`src/rtl/jk_bank_controller.sv`:
```
// JK bank controller: applies hold/clear/set/toggle to a masked JK flip-flop bank
// for cmd_rep+1 cycles, with early abort and a one-cycle done pulse.
// Optional macro JK_BANK_SHADOW_EN compiles in a shadow model of the bank state.
module jk_bank_controller #(
  parameter int unsigned WIDTH = 8,
  parameter int unsigned REP_W = 4
) (
  input  logic             clk,
  input  logic             rst,
  input  logic             cmd_valid,
  output logic             cmd_ready,
  input  logic [1:0]       cmd_op,
  input  logic [WIDTH-1:0] cmd_mask,
  input  logic [REP_W-1:0] cmd_rep,
  input  logic             cmd_abort,
  output logic [WIDTH-1:0] j,
  output logic [WIDTH-1:0] k,
  output logic             busy,
  output logic             done,
  output logic             aborted,
  output logic [WIDTH-1:0] q_shadow
);

  typedef enum logic [1:0] {StIdle, StApply, StDone} state_e;

  state_e           state_q, state_d;
  logic [1:0]       op_q, op_d;
  logic [WIDTH-1:0] mask_q, mask_d;
  logic [REP_W-1:0] cnt_q, cnt_d;
  logic [WIDTH-1:0] j_q, j_d, k_q, k_d;
  logic             busy_q, busy_d;
  logic             done_q, done_d;
  logic             aborted_q, aborted_d;
  logic             ready_q, ready_d;

  // Next-state and registered-output computation; j/k are zero unless staying in APPLY.
  always_comb begin
    state_d   = state_q;
    op_d      = op_q;
    mask_d    = mask_q;
    cnt_d     = cnt_q;
    j_d       = '0;
    k_d       = '0;
    busy_d    = 1'b0;
    done_d    = 1'b0;
    aborted_d = 1'b0;
    ready_d   = 1'b0;
    unique case (state_q)
      StIdle: begin
        ready_d = 1'b1;
        if (cmd_valid && ready_q) begin
          state_d = StApply;
          op_d    = cmd_op;
          mask_d  = cmd_mask;
          cnt_d   = cmd_rep;
          j_d     = cmd_op[1] ? cmd_mask : '0;
          k_d     = cmd_op[0] ? cmd_mask : '0;
          busy_d  = 1'b1;
          ready_d = 1'b0;
        end
      end
      StApply: begin
        if (cmd_abort) begin
          state_d   = StDone;
          done_d    = 1'b1;
          aborted_d = 1'b1;
        end else if (cnt_q == '0) begin
          state_d = StDone;
          done_d  = 1'b1;
        end else begin
          cnt_d  = cnt_q - 1'b1;
          j_d    = op_q[1] ? mask_q : '0;
          k_d    = op_q[0] ? mask_q : '0;
          busy_d = 1'b1;
        end
      end
      StDone: begin
        state_d = StIdle;
        ready_d = 1'b1;
      end
      default: begin
        state_d = StIdle;
        ready_d = 1'b1;
      end
    endcase
  end

  // State and output registers with synchronous active-low reset.
  always_ff @(posedge clk) begin
    if (!rst) begin
      state_q   <= StIdle;
      op_q      <= 2'b00;
      mask_q    <= '0;
      cnt_q     <= '0;
      j_q       <= '0;
      k_q       <= '0;
      busy_q    <= 1'b0;
      done_q    <= 1'b0;
      aborted_q <= 1'b0;
      ready_q   <= 1'b1;
    end else begin
      state_q   <= state_d;
      op_q      <= op_d;
      mask_q    <= mask_d;
      cnt_q     <= cnt_d;
      j_q       <= j_d;
      k_q       <= k_d;
      busy_q    <= busy_d;
      done_q    <= done_d;
      aborted_q <= aborted_d;
      ready_q   <= ready_d;
    end
  end

  assign cmd_ready = ready_q;
  assign j         = j_q;
  assign k         = k_q;
  assign busy      = busy_q;
  assign done      = done_q;
  assign aborted   = aborted_q;

`ifdef JK_BANK_SHADOW_EN
  logic [WIDTH-1:0] shadow_q;

  // Shadow bank follows JK rules from the driven j/k: keep, clear, set, invert.
  always_ff @(posedge clk) begin
    if (!rst) begin
      shadow_q <= '0;
    end else begin
      shadow_q <= (j_q & ~shadow_q) | (~k_q & shadow_q);
    end
  end

  assign q_shadow = shadow_q;
`else
  assign q_shadow = '0;
`endif

endmodule

```
`config.mk`:
```
export PLATFORM = asap7
export DESIGN_NAME = jk_bank_controller
export DESIGN_NICKNAME = d
export VERILOG_FILES = /design/src/rtl/jk_bank_controller.sv
export SDC_FILE = /design/constraint.sdc
export NUM_CORES = 1
export LEC_CHECK = 0
export BUFFER_PORTS_ARGS = -buffer_cell BUFx2_ASAP7_75t_R
export CAP_MARGIN = 20
export CORE_MARGIN = 1.2
export CORE_UTILIZATION = 35
export CORNER = BC
export CTS_CLUSTER_DIAMETER = 25
export DETAILED_ROUTE_END_ITERATION = 12
export GPL_TIMING_DRIVEN = 0
export PLACE_DENSITY = 0.67
export SETUP_SLACK_MARGIN = 40.0
export SLEW_MARGIN = 20
export SYNTH_ARGS = -nofsm -noshare
export SYNTH_HDL_FRONTEND = slang
export SYNTH_SLANG_ARGS = --single-unit
```
`constraint.sdc`:
```
# times in ps, capacitances in fF
create_clock -name clk -period 220 [get_ports clk]
set_input_delay 22 -clock clk [delete_from_list [all_inputs] [get_ports clk]]
set_output_delay 22 -clock clk [all_outputs]
set_load 0.5 [all_outputs]
```
# Word level (Yosys, flattened, before mapping)
# Cells that the tools add are included.
[op_classes]
n_reduce_logical = 8
add_sub_neg = 1
eq_ne = 5
n_mux = 29
[ops]
columns = ["cell", "n"]
rows = [
  ["$mux 8", 10],
  ["$pmux 8 s2", 2],
  ["$mux 4", 3],
  ["$pmux 4 s2", 1],
  ["$mux 1", 7],
  ["$mux 2", 3],
  ["$ne 2x2->1 const B", 3],
  ["$reduce_and 2->1", 3],
  ["$logic_not 4->1", 1],
  ["$pmux 1 s2", 2],
  ["$pmux 2 s2", 1],
  ["$reduce_and 4->1", 1],
  ["$sub 4x1->4 const B", 1],
  ["$ne 3x3->1 const B", 1],
  ["$eq 2x1->1 const B", 1],
  ["$logic_not 2->1", 1],
  ["$reduce_bool 2->1", 1],
  ["$logic_and 1x1->1", 1],
]
[totals]
output_inout_bits = 28
reg_bits = 36
input_bits = 18
word_cells = 53

# Logic depth before layout (Yosys ltp)
# Gate-level depths: netlist of run 1.
[depth]
depth_word = 4
depth_mapped = 6

# Worst setup path after synthesis of run 1
# No wires, ideal clock.
[synth_timing]
path_type = "register to register"
from = "register cnt_q[0]"
to = "register j_q[0] (netlist: j[0])"
arrival_ps = 158.1
t_required_ps = 204.8
stages_incl_launch_ff = 6
setup_slack_ps = 46.7
setup_time_ps = 15.2
path_cell_list = "DFFHQNx1 -> AND4x1 -> OR4x1 -> BUFx3 -> OA33x2 -> NOR2x1"
[synth_via]
elab_chain_cells = 4
[synth_lines]
columns = ["item", "line", "text"]
rows = [
  ["start: declaration", "29", "logic [REP_W-1:0] cnt_q, cnt_d;"],
  ["start signal: assignment", "105", "cnt_q <= cnt_d;"],
  ["$logic_not 4->1", "67", "end else if (cnt_q == '0) begin"],
  ["$mux 8", "67", ""],
  ["$mux 8", "63", "if (cmd_abort) begin"],
  ["$pmux 8 s2", "48", "unique case (state_q)"],
  ["end signal: assignment", "106", "j_q <= j_d;"],
  ["end: declaration", "30", "logic [WIDTH-1:0] j_q, j_d, k_q, k_d;"],
]
# No other way between the ends.
# A chain may end at the register's enable or synchronous reset.

# Worst setup path after layout of run 1
[layout_timing]
from = "register cnt_q[2]"
to = "register j_q[2] (netlist: j[2])"
# Same word-level chain as after synthesis.

==> results of run 1 <==
==> metal layers <==
layer / part of all wire / vias up
M1: - / 725
M2: 0.37 / 882
M3: 0.45 / 113
M4: 0.11 / 35
M5: 0.068 / 0
M6: 0 / 0
M7: 0 / -
==> cell usage in the layout (no fill, tap or decap), drive strengths merged, types with 2 or more instances in the layout <==
master and n:
AO21 3, OR4 2, AND3 3, BUF 74, OA211 13, NAND2 15, AO32 6, DFFHQN 36
AND2 6, OA33 16, TIELO 8, AND4 2, NOR2 16, INV 40
==> power by group through the flow <==
stage	Sequential, W	Clock (W)	Combinational (W)
2_1_floorplan	0.000291	0	0.0000936
3_3_place_gp	0.000292	0	0.000117
3_5_place_dp	0.000293	0	0.000117
4_1_cts	0.000281	0.000216	0.000122
5_1_grt	0.000282	0.000225	0.000133
6_report	0.000281	0.000214	0.000126
==> final cells by class <==
| type | instances | area, sq um |
|---|---|---|
| Tie cell | 8 | 0.350 |
| Inverter | 39 | 1.72 |
| Timing Repair Buffer | 46 | 3.38 |
| Sequential cell | 36 | 10.5 |
| Multi-Input combinational cell | 85 | 9.16 |
| Clock buffer | 7 | 1.04 |
| Tap cell | 58 | 1.69 |
| Clock inverter | 1 | 0.0729 |
| Buffer | 21 | 1.87 |
| Fill cell | 336 | 33.2 |
==> registers in the layout, summed over array words and instances (netlist names) <==
name and flops:
mask_q 8, k 8, op_q 2, j 8, done 1, cmd_ready 1, busy 1, cnt_q 4
aborted 1, state_q 2
==> logic make-up (layout without fill, tap and decap cells) <==
| group | after synthesis | in the layout |
|---|---|---|
| AOI/OAI and AO/OA | 41 | 41 |
| buffers and inverters | 60 | 114 |
| DFF | 36 | 36 |
| other | 1 | 8 |
| and+or+nand+nor | 44 | 44 |
==> metrics by stage <==
stage | power, W | instance area [sq um] | hold WS (ps)
2_1_floorplan | 0.000385 | 23.5 | 21.5
3_3_place_gp | 0.000409 | 27.9 | 37.1
3_5_place_dp | 0.000410 | 27.9 | 37.4
4_1_cts | 0.000620 | 29.3 | 0.397
5_1_grt | 0.000640 | 29.8 | 0.00156
6_report | 0.000622 | 29.8 | 1.35
==> repair_timing <==
action | 4_1_cts | 5_1_grt
hold buffers | 2 | 5
setup buffers | 2 | 0
endpoints found under the setup margin | 9 | 19
resized for setup | 1 | 4
hold endpoints to repair | 2 | 5
pin swaps | 0 | 0
==> final timing paths <==
kind                   to  cells after the start
setup / recovery     j[2]                      5
hold / removal    op_q[0]                      2
setup reg to reg     j[2]                      5
hold reg to reg      j[3]                      2
==> impl_metrics.tcl, run 1 <==
set metrics [dict create \
    clock-root-buffer "BUFx2" \
    routed_via_density 5.83 \
    postLayoutCoreUtil 0.473 \
    clk_path_buf_depth 2 \
    power.internal_w 0.000458 \
    outcome "finished, final reports clean" \
    power.share.sequential 0.453 \
    port_buffers 37 \
    dp_cells 284 \
    fin_ws_ps 45.8 \
    place_ws_ps 36.0 \
    synth_comb_area_leader "compound AO/OA/AOI/OAI gates" \
    htree_levels 2 \
    clock_skew_ps 3.50 \
    slowest_stage "DFFHQNx1" \
    fin_nets 260 \
    synth_seq_cells 36 \
    p_clk_frac 0.345 \
    wl_m2_um 166 \
    pwr-share-comb 0.203 \
    syn-cell-area_sq_um 23.2 \
    p_leak_nw 18.0 \
    die_w_um 10.5 \
    route.m3.wl_um 205 \
    first_global_vias 1637 \
    fp.dieH_um 10.5 \
    relSlewSlack 0.832 \
    start_kind "register" \
    dr.pass1.iters 4 \
    syn-mean-instance-area_sq_um 0.127 \
    arrival_ps 204 \
    min_path_type "in -> reg" \
    finalHoldViolCount 0 \
    drtIter0Drc 116 \
    grt_usage 0.0517 \
    grt_pass1_wl_um 730 \
    yosys.area.top_type_share 0.453 \
    numCtsBuffers 5 \
    synthSimpleGateAreaFrac 0.169 \
    syn_inst 182 \
    max_freq_ghz 5.74 \
    crit_family "simple AND/OR/NAND/NOR gates" \
    coreArea_sq_um 63.0 \
    async_flop_share 0 \
    routabilityCongestion 0.504 \
    synth-xor-area-share 0 \
    worstHoldStart "cmd_op[0]" \
    wl_um 453 \
    m4_usage 0.0240 \
    path_buf_inv 1 \
    synth-adder-area-share 0 \
    stdcell_count 301 \
    io_pins 46 \
    netlist_top_cells_area "DFFHQNx1 45%, OA33x2 10%, INVx1 7.2%" \
    placementRows 29 \
    cp.required_ps 250 \
    die_area_sq_um 111 \
    grtUsagem2 0.110 \
    swShare 0.263 \
    syn_to_final_growth_pct 28.5 \
    rr_startpoint "cnt_q[2]" \
    yosys_warnings 1 \
    netlist_top_cells_count "38 x INVx1, 36 x DFFHQNx1, 16 x BUFx2, 16 x NOR2x1, 16 x OA33x2" \
    vias 1755 \
    dr_wl_m4_um 51 \
    crit_fanout 10 \
    yosys.cell_count.top_type "INVx1" \
    maxSlewViolCount 0 \
    insertion_delay_ps 39 \
    end_kind "register" \
    ant_nets 0 \
    rsz0062_at_grt "false" \
    post-route-min-period_ps 174 \
    grt_use_m3 0.0922 \
    yosysTopAreaCell "DFFHQNx1" \
    cts_sinks 36 \
    worstPathCellList "AND4x1 > OR4x1 > BUFx6f > OA33x2 > NOR2x1" \
    dp_hpwl_um 330 \
    cpPeakStageDelay_ps 44 \
    synth-compound-area-share 0.226 \
    antenna_cells 0 \
    avgRoutedWirePerCell_um 1.50 \
    grt.busiest_layer "M2" \
    drive_above_1_share 0.465 \
    power.switching_w 0.000163 \
    cts_tree "done" \
    fin_crit_sh 0.792 \
    ys.flop_type "DFFHQNx1" \
    powerDensity_mw_per_mm2 20900 \
    reg2reg_slack_ps 46 \
    tightest_slew_ps 53.8 \
    start_util 0.368 \
    final.setup.tns_ps 0 \
    path_class "reg -> reg" \
    grt_overflow 0 \
    max_cap_violations 0 \
    cp-startpoint "cnt_q[2]" \
    ys_types 20 \
    ir_worst_vdd_mv 4.71 \
    grt_max_degree 13 \
    finalSetupViolCount 0 \
    ys_seq_area_frac 0.453 \
    clk_pin_slew_ps 26 \
    drc 0 \
]
Note: power is estimated with default switching activity, not from simulation.
==> run 2, diff against run 1 <==
ABC_AREA = 1   (was default)
PLACE_DENSITY = 0.68   (was 0.67)
clock period = 150 ps   (was 220 ps; I/O delays follow)
==> impl_metrics.tcl, run 2 <==
set metrics [dict create \
    routed_via_density 5.08 \
    max_freq_ghz 6.79 \
    fin_nets 314 \
    final_cell_mix "48 x BUFx2, 37 x NAND2x1, 35 x DFFHQNx1" \
    vias 1825 \
    yosysTopAreaCell "DFFHQNx1" \
    ys.flop_type "DFFHQNx1" \
    end_kind "register" \
    synth_seq_cells 36 \
    grt_overflow 0 \
    wl_um 487 \
    maxSlewViolCount 0 \
    grt_usage 0.0510 \
    routabilityCongestion 0.517 \
    max_cap_violations 0 \
    cp-startpoint "state_q[0]" \
    fin_ws_ps 2.66 \
    finalHoldViolCount 0 \
    ir_worst_vdd_mv 5.03 \
    clk_pin_slew_ps 28 \
    reg2reg_depth 5 \
    fp.dieH_um 11.1 \
    coreArea_sq_um 72.3 \
    powerDensity_mw_per_mm2 27000 \
    fin_crit_sh 0.982 \
    stdcell_count 359 \
    reg2reg_slack_ps 3 \
    antenna_cells 0 \
    endpoint "cnt_q[0]" \
    p_leak_nw 22.8 \
    dr.pass1.iters 3 \
    drtIter0Drc 4 \
    yosys.area.top_type_share 0.397 \
    start_kind "register" \
    cpPeakStageDelay_ps 48 \
    path_buf_inv 0 \
    drive_above_1_share 0.418 \
    crit_fanout 6 \
    placementRows 31 \
    syn-mean-instance-area_sq_um 0.123 \
    rr_startpoint "state_q[0]" \
    r2r-end "cnt_q[0]" \
    worstPathCellList "NAND2x1 > NOR2x2 > AOI21x1 > NAND2x1 > AOI21x1" \
    numCtsBuffers 5 \
    dp_cells 321 \
    path_class "reg -> reg" \
    yosys.cell_count.top_type "NAND2x1" \
    io_pins 46 \
    grt_pass1_wl_um 792 \
    insertion_delay_ps 39 \
    cp.required_ps 180 \
    htree_levels 2 \
    cts_sinks 36 \
    netlist_top_cells_count "41 x NAND2x1, 36 x DFFHQNx1, 31 x INVx1" \
    crit_family "simple AND/OR/NAND/NOR gates" \
    syn_to_final_growth_pct 35.1 \
    first_global_vias 1770 \
    slowest_stage "DFFHQNx1" \
    ys_types 21 \
    outcome "finished, final reports clean" \
    arrival_ps 177 \
    final_common_cell "BUFx2" \
    drc 0 \
    clock_skew_ps 3.26 \
    port_buffers 37 \
    crit_cells 5 \
    clock-root-buffer "BUFx2" \
    cts_tree "done" \
    ys_seq_area_frac 0.397 \
    syn_inst 215 \
    ant_nets 0 \
    netlist_top_cells_area "DFFHQNx1 40%, NAND2x1 14%, AOI21x1 11%" \
    yosys_warnings 1 \
    die_w_um 11.1 \
    rsz0062_at_grt "true" \
    avgRoutedWirePerCell_um 1.36 \
    async_flop_share 0 \
    placed_area_sq_um 31.3 \
    grt_max_degree 13 \
    place_ws_ps -14.8 \
    relSlewSlack 0.803 \
    start_util 0.366 \
    die_area_sq_um 123 \
    dp_hpwl_um 342 \
    min_path_type "in -> reg" \
    tightest_slew_ps 63.1 \
    syn-cell-area_sq_um 26.5 \
    design_area_sq_um 35.8 \
    final.setup.tns_ps 0 \
    p_total_w 0.000967 \
    clk_path_buf_depth 2 \
    post-route-min-period_ps 147 \
    finalSetupViolCount 0 \
]
==> run 2: changes by cell type in the layout (fill, tap and decap cells not counted), sizes merged, moves of 4 or more <==
| cell | delta |
|---|---|
| AO32 | -6 |
| AOI21 | +25 |
| OA21 | +11 |
| NAND3 | +4 |
| NAND2 | +28 |
| NOR2 | +7 |
| BUF | +12 |
| OAI21 | +5 |
| OA33 | -16 |
| OA211 | -13 |
==> run 2: worst min path at each step <==
stage | from | endpoint | slack, ps | cells past startpoint
floorplan | cmd_abort | aborted | 15 | 1
global placement | cmd_abort | aborted | 32 | 2
detailed placement | cmd_abort | aborted | 32 | 2
CTS | cmd_op[1] | j[0] | 0.6 | 4
global route | cmd_mask[2] | j[2] | 0.08 | 4
finish | cmd_mask[2] | j[2] | 2 | 4
==> run 2: cell families (layout without fill, tap and decap cells) <==
logic type      after synthesis  in the layout  synth area share
simple gates                 80             82             0.289
buf+inv                      50            123             0.110
compound gates               46             46             0.191
flops                        36             36             0.397
xor+xnor                      2              2            0.0121
other cells                   1              8           0.00165
==> run 2: what timing repair did <==
item                                    in CTS  in global routing
hold buffers                                13                  0
pin swaps                                    7                  3
cloned                                       3                  0
setup buffers                               11                  3
resized for setup                           25                  4
endpoints found under the hold margin       24                  0
endpoints found under the setup margin      55                 54
==> run 2: area by class of cell <==
class                      instances  area (sq um)
sequential                        36          10.5
clock inverter                     1        0.0729
multi-input combinational        130          13.6
tap                               62          1.81
buffer                            14          1.28
fill                             415          36.6
tie                                8         0.350
clock buffer                       7          1.04
inverter                          36          1.69
timing repair buffer              65          5.41
==> run 2: worst min-delay path: cells and delay by family <==
kind,cells,cell delay (ps)
AND/OR/NAND/NOR,1,8
buffers and inverters,2,26
AO/OA/AOI/OAI,1,6
==> run 2: per-layer routing <==
layer  routed length (um)  GRT usage  up-vias
M7                      0          0        -
M6                      0          0        0
M4                     30     0.0170       26
M5                     25     0.0250        0
M2                    201      0.106      917
M3                    229      0.101       80
M1                      -          -      802
==> run 2: stage by stage <==
step           hold slack [ps]   util
3_5_place_dp              32.0  0.433
6_report                  1.66  0.495
5_1_grt                 0.0799  0.495
2_1_floorplan             15.0      -
4_1_cts                  0.617  0.488
3_3_place_gp              31.6  0.433
==> run 2: power breakdown <==
group          switching, W  internal [W]
clock network      0.000134      0.000182
registers         0.0000166      0.000393
logic              0.000127      0.000114
total              0.000277      0.000690
==> run 3, diff against run 2 <==
==> constraint.sdc (replaced) <==
# times in ps, capacitances in fF
create_clock -name clk -period 150 [get_ports clk]
set_input_delay 15 -clock clk [delete_from_list [all_inputs] [get_ports clk]]
set_output_delay 15 -clock clk [all_outputs]
set_load 2 [all_outputs]
==> impl_metrics.tcl, run 3 (synthesis gave the netlist of run 2 again) <==
set metrics [dict create \
    min_path_type "in -> reg" \
    finalHoldViolCount 0 \
    clk_pin_slew_ps 26 \
    wl_m2_um 191 \
    dp_hpwl_um 341 \
    route.m3.wl_um 227 \
    grt_max_degree 12 \
    first_global_vias 1787 \
    clock_skew_ps 4.13 \
    finalSetupViolCount 0 \
    drive_above_1_share 0.488 \
    die_area_sq_um 123 \
    start_kind "register" \
    tightest_slew_ps 77.9 \
    max_cap_violations 0 \
    rsz0062_at_grt "true" \
    final.setup.tns_ps 0 \
    relSlewSlack 0.756 \
    grt_pass1_wl_um 798 \
    p_total_w 0.000904 \
    die_w_um 11.1 \
    end_kind "register" \
    grt_usage 0.0516 \
    grt_overflow 0 \
    ant_nets 0 \
    clk_path_buf_depth 2 \
    vias 1796 \
    ir_worst_vdd_mv 4.64 \
    antenna_cells 0 \
    htree_levels 2 \
    io_pins 46 \
    port_buffers 37 \
    top_layer_used "M5" \
    numCtsBuffers 5 \
    crit_fanout 8 \
    insertion_delay_ps 40 \
    place_ws_ps -15.0 \
    fin_nets 314 \
    arrival_ps 182 \
    drtIter0Drc 15 \
    final_cell_mix "46 x BUFx2, 34 x DFFHQNx1, 32 x BUFx3" \
    fin_crit_sh 0.999 \
    final_common_cell "BUFx2" \
    maxSlewViolCount 0 \
    routed_via_density 5.00 \
    outcome "finished, final reports clean" \
    dr.pass1.iters 3 \
    avgRoutedWirePerCell_um 1.32 \
    nFillCells 406 \
    post-route-min-period_ps 150 \
    fp.dieH_um 11.1 \
    syn_to_final_growth_pct 39.9 \
    postLayoutCoreUtil 0.512 \
    cp.required_ps 182 \
    max_freq_ghz 6.67 \
    clock-root-buffer "BUFx2" \
    powerDensity_mw_per_mm2 24400 \
    cts_sinks 36 \
    design_area_sq_um 37.0 \
    start_util 0.366 \
    wl_um 475 \
    placementRows 31 \
    reg2reg_depth 6 \
    cts_tree "done" \
    drc 0 \
    p_leak_nw 24.2 \
    coreArea_sq_um 72.3 \
    fin_ws_ps 0.127 \
    placed_area_sq_um 31.4 \
    path_class "reg -> reg" \
    routabilityCongestion 0.515 \
    dr_wl_m4_um 28 \
    whs_path_depth 5 \
]
## run 3: path summary, 6_finish.rpt
kind | to | slack, ps | startpoint
max | mask_q[2] | 0.1 | state_q[0]
min | cnt_q[3] | 2 | cmd_rep[3]
max reg2reg | mask_q[2] | 0.1 | state_q[0]
min reg2reg | cmd_ready | 46 | state_q[0]
## run 3: final cells by class
| cell class | instances | area (sq um) | area share |
|---|---|---|---|
| Multi-Input combinational cell | 128 | 14.8 | 0.399 |
| Sequential cell | 36 | 10.5 | 0.284 |
| Timing Repair Buffer | 67 | 5.85 | 0.158 |
| Tap cell | 62 | 1.81 | 0.0488 |
| Inverter | 36 | 1.69 | 0.0457 |
| Buffer | 14 | 1.30 | 0.0350 |
| Clock buffer | 7 | 0.671 | 0.0181 |
| Tie cell | 8 | 0.350 | 0.00945 |
| Clock inverter | 1 | 0.0729 | 0.00197 |
## run 3: worst max-delay path, stage by stage, from the launching register on
cell and delay (ps):
DFFHQNx1 48, NAND2x1 17, NOR2x2 21, BUFx6f 22
NOR2x2 7, AO21x1 12, AND2x2 14
## run 3: power breakdown
group          internal (W)  total, W  switching (W)
registers          0.000393  0.000410      0.0000164
logic              0.000121  0.000267       0.000146
clock network      0.000102  0.000227       0.000125
## run 3: what timing repair did
| item | in CTS | in global routing |
|---|---|---|
| gates cloned | 2 | 0 |
| endpoints found under the setup margin | 55 | 54 |
| resized for setup | 46 | 6 |
| hold buffers | 12 | 0 |
| setup buffers | 13 | 3 |
| pin swaps | 19 | 6 |
| hold endpoints to repair | 23 | 0 |
## run 3: metal layers
layer | GRT usage | vias up
M1 | - | 796
M7 | 0 | -
M5 | 0.0271 | 0
M4 | 0.0170 | 28
M2 | 0.109 | 902
M6 | 0 | 0
M3 | 0.0990 | 70
## run 3: metrics by stage
| stage | hold WS [ps] | std cells |
|---|---|---|
| after floorplan | 15.0 | 222 |
| after global placement | 31.7 | 321 |
| after detailed placement | 32.3 | 321 |
| after CTS | 0.511 | 356 |
| after global routing | 0.710 | 359 |
| final | 1.55 | 359 |
